==> config.mk <==
export PLATFORM = ihp-sg13g2
export DESIGN_NAME = adc_spi_responder
export DESIGN_NICKNAME = d
export VERILOG_FILES = /design/src/rtl/adc_spi_responder.sv
export SDC_FILE = /design/constraint.sdc
export NUM_CORES = 1
export LEC_CHECK = 0
export BUFFER_PORTS_ARGS = -buffer_cell sg13g2_buf_2
export CAP_MARGIN = 10
export CORE_AREA = 18 18 164 167
export CTS_BUF_LIST = sg13g2_buf_16
export DETAILED_ROUTE_END_ITERATION = 8
export DIE_AREA = 0 0 182 185
export PLACE_DENSITY = 0.58
export SLEW_MARGIN = 40
export SYNTH_ARGS = -nofsm -noshare
export SYNTH_HDL_FRONTEND = slang
export SYNTH_SLANG_ARGS = --single-unit
==> constraint.sdc <==
create_clock -name clk_clk -period 1.5 [get_ports clk_clk]
set_clock_uncertainty 0.15 [all_clocks]
set_input_delay 0.3 -clock clk_clk [delete_from_list [all_inputs] [get_ports clk_clk]]
set_output_delay 0.3 -clock clk_clk [all_outputs]
set_load 0.005 [all_outputs]
==> src/rtl/adc_spi_responder.sv <==
// rtl/adc_spi_responder.sv - LTC2308-style 8-channel 12-bit ADC emulator on the adc_* serial pins
//
// Purpose:
//   Board-side responder for the 4-wire ADC interface. It answers the
//   controller as an 8-channel 12-bit converter would. Channel values come
//   from the parallel ch_data bus and are sampled once, when a conversion starts.
//
// Ports:
//   clk_clk            system clock (adc_sclk must be <= clk_clk/8)
//   reset_reset        synchronous active-high reset
//   adc_sclk           serial clock from the controller
//   adc_cs_n           CONVST / chip select (high = convert, low = frame)
//   adc_din            config bits, sampled on adc_sclk rise, MSB first
//   adc_dout           result bits, updated after adc_sclk fall, MSB first
//   ch_data            channel n value = ch_data[12n+11:12n]
//   busy               conversion in progress
//   cfg_word           last latched config {S/D, O/S, S1, S0, UNI, SLP}
//   frame_count        completed frames, wraps at 16 bits
//   err_conv_violation 1-cycle pulse: adc_cs_n fell while busy
//   err_short_frame    1-cycle pulse: adc_cs_n rose before 6 config bits
//
// Optional feature macro: ADC_SPI_RESPONDER_DITHER_EN
//   When defined, a 16-bit LFSR adds 0..3 to the selected channel value
//   (saturating) at every conversion start.

module adc_spi_responder #(
  parameter int CONV_CYCLES = 80,
  parameter int SYNC_STAGES = 2,
  parameter int FRAME_BITS  = 12
) (
  input  logic        clk_clk,
  input  logic        reset_reset,
  input  logic        adc_sclk,
  input  logic        adc_cs_n,
  input  logic        adc_din,
  output logic        adc_dout,
  input  logic [95:0] ch_data,
  output logic        busy,
  output logic [5:0]  cfg_word,
  output logic [15:0] frame_count,
  output logic        err_conv_violation,
  output logic        err_short_frame
);

  localparam int CNT_W = $clog2(CONV_CYCLES + 1);
  localparam int TX_W  = $clog2(FRAME_BITS + 1);

  localparam logic [1:0] ST_IDLE  = 2'd0;
  localparam logic [1:0] ST_CONV  = 2'd1;
  localparam logic [1:0] ST_SHIFT = 2'd2;

  localparam logic [5:0] CFG_RESET = 6'b100010;

  // Pin synchronizers
  logic [SYNC_STAGES-1:0] sclk_sync_q;
  logic [SYNC_STAGES-1:0] cs_sync_q;
  logic [SYNC_STAGES-1:0] din_sync_q;
  logic                   sclk_prev_q;
  logic                   cs_prev_q;

  logic sclk_s, cs_s, din_s;
  logic sclk_rise, sclk_fall, cs_rise, cs_fall;

  assign sclk_s    = sclk_sync_q[SYNC_STAGES-1];
  assign cs_s      = cs_sync_q[SYNC_STAGES-1];
  assign din_s     = din_sync_q[SYNC_STAGES-1];
  assign sclk_rise = sclk_s & ~sclk_prev_q;
  assign sclk_fall = ~sclk_s & sclk_prev_q;
  assign cs_rise   = cs_s & ~cs_prev_q;
  assign cs_fall   = ~cs_s & cs_prev_q;

  always_ff @(posedge clk_clk) begin
    if (reset_reset) begin
      sclk_sync_q <= '0;
      cs_sync_q   <= '1;
      din_sync_q  <= '0;
      sclk_prev_q <= 1'b0;
      cs_prev_q   <= 1'b1;
    end else begin
      sclk_sync_q <= {sclk_sync_q[SYNC_STAGES-2:0], adc_sclk};
      cs_sync_q   <= {cs_sync_q[SYNC_STAGES-2:0], adc_cs_n};
      din_sync_q  <= {din_sync_q[SYNC_STAGES-2:0], adc_din};
      sclk_prev_q <= sclk_s;
      cs_prev_q   <= cs_s;
    end
  end

  // Core state
  logic [1:0]       state_q;
  logic             busy_q;
  logic [CNT_W-1:0] conv_cnt_q;
  logic [11:0]      result_q;
  logic [11:0]      data_sr_q;
  logic [TX_W-1:0]  tx_cnt_q;
  logic [5:0]       cfg_sr_q;
  logic [2:0]       rx_cnt_q;
  logic [5:0]       cfg_word_q;
  logic [15:0]      frame_cnt_q;
  logic             dout_q;
  logic             kill_q;
  logic             err_viol_q;
  logic             err_short_q;
`ifdef ADC_SPI_RESPONDER_DITHER_EN
  logic [15:0]      lfsr_q;
  logic             lfsr_fb;
  logic [12:0]      dith_sum;
  assign lfsr_fb = lfsr_q[15] ^ lfsr_q[13] ^ lfsr_q[12] ^ lfsr_q[10];
`endif

  // Conversion result from the config that will be in effect after this cs_n rise
  logic [5:0]  cfg_eff;
  logic [2:0]  ch_sel;
  logic [11:0] ch_val;
  logic [11:0] conv_val;
  logic [11:0] result_d;

  always_comb begin
    cfg_eff = (rx_cnt_q >= 3'd6) ? cfg_sr_q : cfg_word_q;
    ch_sel  = cfg_eff[4:2];
    ch_val  = '0;
    for (int i = 0; i < 8; i++) begin
      if (ch_sel == 3'(i)) ch_val = ch_data[12*i +: 12];
    end
`ifdef ADC_SPI_RESPONDER_DITHER_EN
    dith_sum = {1'b0, ch_val} + {11'b0, lfsr_q[1:0]};
    conv_val = dith_sum[12] ? 12'hFFF : dith_sum[11:0];
`else
    conv_val = ch_val;
`endif
    if (!cfg_eff[5])     result_d = '0;  // differential mode not emulated
    else if (cfg_eff[1]) result_d = conv_val;
    else                 result_d = conv_val ^ 12'h800;
  end

  always_ff @(posedge clk_clk) begin
    if (reset_reset) begin
      state_q     <= ST_IDLE;
      busy_q      <= 1'b0;
      conv_cnt_q  <= '0;
      result_q    <= '0;
      data_sr_q   <= '0;
      tx_cnt_q    <= '0;
      cfg_sr_q    <= '0;
      rx_cnt_q    <= '0;
      cfg_word_q  <= CFG_RESET;
      frame_cnt_q <= '0;
      dout_q      <= 1'b0;
      kill_q      <= 1'b0;
      err_viol_q  <= 1'b0;
      err_short_q <= 1'b0;
`ifdef ADC_SPI_RESPONDER_DITHER_EN
      lfsr_q      <= 16'hACE1;
`endif
    end else begin
      err_viol_q  <= 1'b0;
      err_short_q <= 1'b0;

      // Conversion timer runs independently of the frame state, so a frame
      // opened during a conversion does not stretch or cut it.
      if (busy_q) begin
        if (conv_cnt_q == '0) begin
          busy_q <= 1'b0;
          if (state_q == ST_CONV) state_q <= ST_IDLE;
        end else begin
          conv_cnt_q <= conv_cnt_q - 1'b1;
        end
      end

      // cs_n edges take priority over any sclk edge in the same cycle
      if (cs_rise) begin
        if (state_q == ST_SHIFT) frame_cnt_q <= frame_cnt_q + 16'd1;
        if (rx_cnt_q >= 3'd6) cfg_word_q <= cfg_sr_q;
        else                  err_short_q <= 1'b1;
        result_q   <= result_d;
        busy_q     <= 1'b1;
        conv_cnt_q <= CNT_W'(CONV_CYCLES - 1);
        state_q    <= ST_CONV;
        rx_cnt_q   <= '0;
        dout_q     <= 1'b0;
`ifdef ADC_SPI_RESPONDER_DITHER_EN
        lfsr_q     <= {lfsr_q[14:0], lfsr_fb};
`endif
      end else if (cs_fall) begin
        if (busy_q) begin
          err_viol_q <= 1'b1;
          kill_q     <= 1'b1;
          dout_q     <= 1'b0;
        end else begin
          kill_q     <= 1'b0;
          dout_q     <= result_q[11];
        end
        data_sr_q <= result_q;
        tx_cnt_q  <= TX_W'(1);
        cfg_sr_q  <= '0;
        rx_cnt_q  <= '0;
        state_q   <= ST_SHIFT;
      end else if (state_q == ST_SHIFT) begin
        if (sclk_rise) begin
          if (rx_cnt_q < 3'd6) begin
            cfg_sr_q <= {cfg_sr_q[4:0], din_s};
            rx_cnt_q <= rx_cnt_q + 3'd1;
          end
        end else if (sclk_fall) begin
          // data_sr_q[11] is already on the pin; bit 10 is the next one out
          if (tx_cnt_q < TX_W'(FRAME_BITS)) begin
            dout_q    <= kill_q ? 1'b0 : data_sr_q[10];
            data_sr_q <= data_sr_q << 1;
            tx_cnt_q  <= tx_cnt_q + 1'b1;
          end else begin
            dout_q <= 1'b0;
          end
        end
      end
    end
  end

  assign adc_dout           = dout_q;
  assign busy               = busy_q;
  assign cfg_word           = cfg_word_q;
  assign frame_count        = frame_cnt_q;
  assign err_conv_violation = err_viol_q;
  assign err_short_frame    = err_short_q;

endmodule

==> flow_summary.yaml <==
detailed_routing:
  top_layer_used: "Metal5"
  wl_per_cell_um: 24.9
  routed_via_density: 5.58
  drc: 0
  wl_metal3_um: 7320
  wl_um: 19100
  first_pass_iters: 4
  vias: 4280
  wl_metal2_um: 11400
  drtIter0Drc: 246
  dr_wl_metal4_um: 429
  ant_nets: 0
sta:
  drv_fanout: 1
  drv_slew: 0
  slew_headroom_pct: 86.0
  setup_viol: 0
  fmax_mhz: 692
  rsz0062_at_grt: "no"
  finalCritPeriodShare_pct: 96.3
  fin_tns_setup_ns: 0
  finalWorstPathRequiredPeriod_ns: 1.44
  setup_slack_ns: 0.0554
  hold_viol_final: 0
  tightest_slew_ns: 0.350
placed_design:
  portBuffers: 126
  gp_congestion: 0.490
  dp_hpwl_um: 15900
  place_ws_ns: -0.0212
  placed_area_um2: 10200
finish:
  nNetsFinal: 870
  antenna_cells: 0
  design_area_um2: 11000
  areaGrowthSynthToFinish_pct: 31.8
  drive_above_1_share_pct: 22.3
worst_setup_path:
  max_stage_delay_ns: 0.20
  end_kind: "flip-flop"
  critPathSlowestCell: "and4_1"
  cp.buffers_inverters: 2
  cp.arrival_ns: 1.39
  path_max_fanout: 7
  cp-start-kind: "flip-flop"
  worst-r2r-setup-slack_ns: 0.06
  crit_family: "simple AND/OR/NAND/NOR gates"
  critical_path_class: "flip-flop to flip-flop"
  worstPathRequired_ns: 1.45
  crit_chain: "buf_1 -> and3_1 -> a21oi_1 -> buf_2 -> mux2_1 -> a22oi_1 -> and4_1 -> o21ai_1"
cts:
  htreeDepth: 4
  cts_sinks: 80
  clk_latency_ns: 0.21
  clk_pin_slew_worst_paths_ns: 0.03
  cts_tree: "built"
  ctsLongestPathBuffers: 2
  ctsRootBufferMaster: "buf_16"
  cts_buffers: 17
global_routing:
  grt_pass1_wl_um: 30000
  grt_max_degree: 17
  grt_pass1_vias: 4464
  overflow: 0
  antenna_found_initial: 0
  grt_usage_pct: 7.81
flow_run:
  drv_cap: 0
run_status:
  violations: "fanout limit"
  status: "finished, violations left"
yosys:
  synth-simple-area-share_pct: 24.1
  dominantRegCellSynth: "dfrbpq_1"
  synth_seq_cells: 80
  synthMuxAreaShare_pct: 8.23
  seq_area_frac_synth_pct: 46.8
  synth_compound_area_share_pct: 11.5
  synth_area_leaders: "dfrbpq_1, mux2_1, nor2_1, nand2_1, a21oi_1"
  synth.cell_area_um2: 8380
  synth_cells: 522
  avgSynthCellArea_um2: 16.1
  yosys.area.top_type_share_pct: 46.8
  yosys_warnings: 1
  yosys.area.top_type: "dfrbpq_1"
  synth-xor-area-share_pct: 4.16
  yosysUniqueCellTypes: 32
  synth_comb_area_leader: "simple AND/OR/NAND/NOR gates"
floorplan:
  taps: 0
  rows: 39
  start_util_pct: 39.1
  fp.dieW_um: 182
  dieArea_um2: 33700
  core_area_um2: 21400
  ioPinCount: 127
  die_h_um: 185
power:
  ir_drop_mv: 5.09
  p_total_w: 0.00560
  p_per_area_nw_per_um2: 507
  p_leak_nw: 706
hold_path:
  hold_path_class: "input port to flip-flop"
-- layer usage --
layer	vias up	track usage (%)
Metal5	-	0
Metal4	2	0
Metal3	97	11.0
Metal2	1904	21.6
Metal1	2277	-
-- timing repair --
item                       4_1_cts  5_1_grt
setup buffers                    0        8
gates resized for setup          1       10
pin swaps                        0        5
setup endpoints to repair        3       19
hold buffers                     0        0
-- report_power, final --
| group | switching, W | total, W | internal (W) |
|---|---|---|---|
| Clock | 0.000686 | 0.00232 | 0.00163 |
| Combinational | 0.000168 | 0.000333 | 0.000165 |
| Sequential | 0.0000168 | 0.00294 | 0.00293 |
| Total | 0.000871 | 0.00560 | 0.00472 |
-- stage by stage --
step / hold slack (ns) / std cells / utilization (%)
after CTS: 0.0734 / 759 / 51.1
final: 0.0906 / 767 / 51.5
after global placement: 0.0999 / 742 / 47.5
after detailed placement: 0.101 / 742 / 47.5
after floorplan: 0.0964 / 601 / -
after global routing: 0.0705 / 767 / 51.5
-- worst paths after layout --
check / start / end / cells past startpoint
setup / recovery: rx_cnt_q[1] / result_q[1] / 8
hold / removal: adc_sclk / sclk_sync_q[0] / 2
hold reg to reg: din_sync_q[0] / din_sync_q[1] / 1
setup reg to reg: rx_cnt_q[1] / result_q[1] / 8
-- state kept, by name, summed over array words and instances (netlist names) --
| name | flops |
|---|---|
| sclk_sync_q | 2 |
| busy | 1 |
| state_q | 2 |
| kill_q | 1 |
| cfg_word | 6 |
| adc_dout | 1 |
| conv_cnt_q | 7 |
| rx_cnt_q | 3 |
| err_conv_violation | 1 |
| frame_count | 16 |
| result_q | 12 |
| din_sync_q | 2 |
| cs_prev_q | 1 |
| sclk_prev_q | 1 |
| cs_sync_q | 2 |
| data_sr_q | 11 |
| cfg_sr_q | 6 |
| tx_cnt_q | 4 |
| err_short_frame | 1 |
-- cells by family (layout without fill, tap and decap cells) --
kind of cell / count (synthesis) / after routing
other: 1 / 80
xor gates and xnor gates: 24 / 24
DFF: 80 / 80
muxes: 38 / 38
and+or+nand+nor: 232 / 232
buffers and inverters: 54 / 220
AOI/OAI and AO/OA: 93 / 93
-- placed cells by master, fill, tap and decap left out, drive strengths merged --
cell / netlist / routed
a21o: 5 / 5
nor4: 2 / 2
inv: 11 / 11
nand4: 7 / 7
mux2: 38 / 38
dfrbpq: 80 / 80
tiehi: 1 / 80
a22oi: 25 / 25
nor3: 23 / 23
buf: 43 / 209
nand3b: 4 / 4
nand2b: 10 / 10
xor2: 9 / 9
nand2: 47 / 47
or3: 1 / 1
xnor2: 15 / 15
nor2b: 28 / 28
nor2: 65 / 65
or2: 6 / 6
and2: 7 / 7
and3: 6 / 6
and4: 3 / 3
or4: 1 / 1
nand3: 22 / 22
a221oi: 11 / 11
a21oi: 35 / 35
o21ai: 17 / 17
-- cell type report --
class | count | area, µm²
Clock buffer | 17 | 771
Fill cell | 1263 | 10400
Inverter | 11 | 59.9
Multi-Input combinational cell | 387 | 4040
Sequential cell | 80 | 3920
Tie cell | 80 | 581
Timing Repair Buffer | 192 | 1670
-- synthesized netlist by cell type, types with 11 or more instances --
master	number
nor3_1	20
nor2b_1	26
xnor2_1	15
nor2_1	65
nand3_1	22
inv_1	11
a221oi_1	11
mux2_1	38
dfrbpq_1	80
o21ai_1	17
a22oi_1	25
a21oi_1	35
buf_1	29
nand2_1	47
Note: power is estimated with default switching activity, not from simulation.
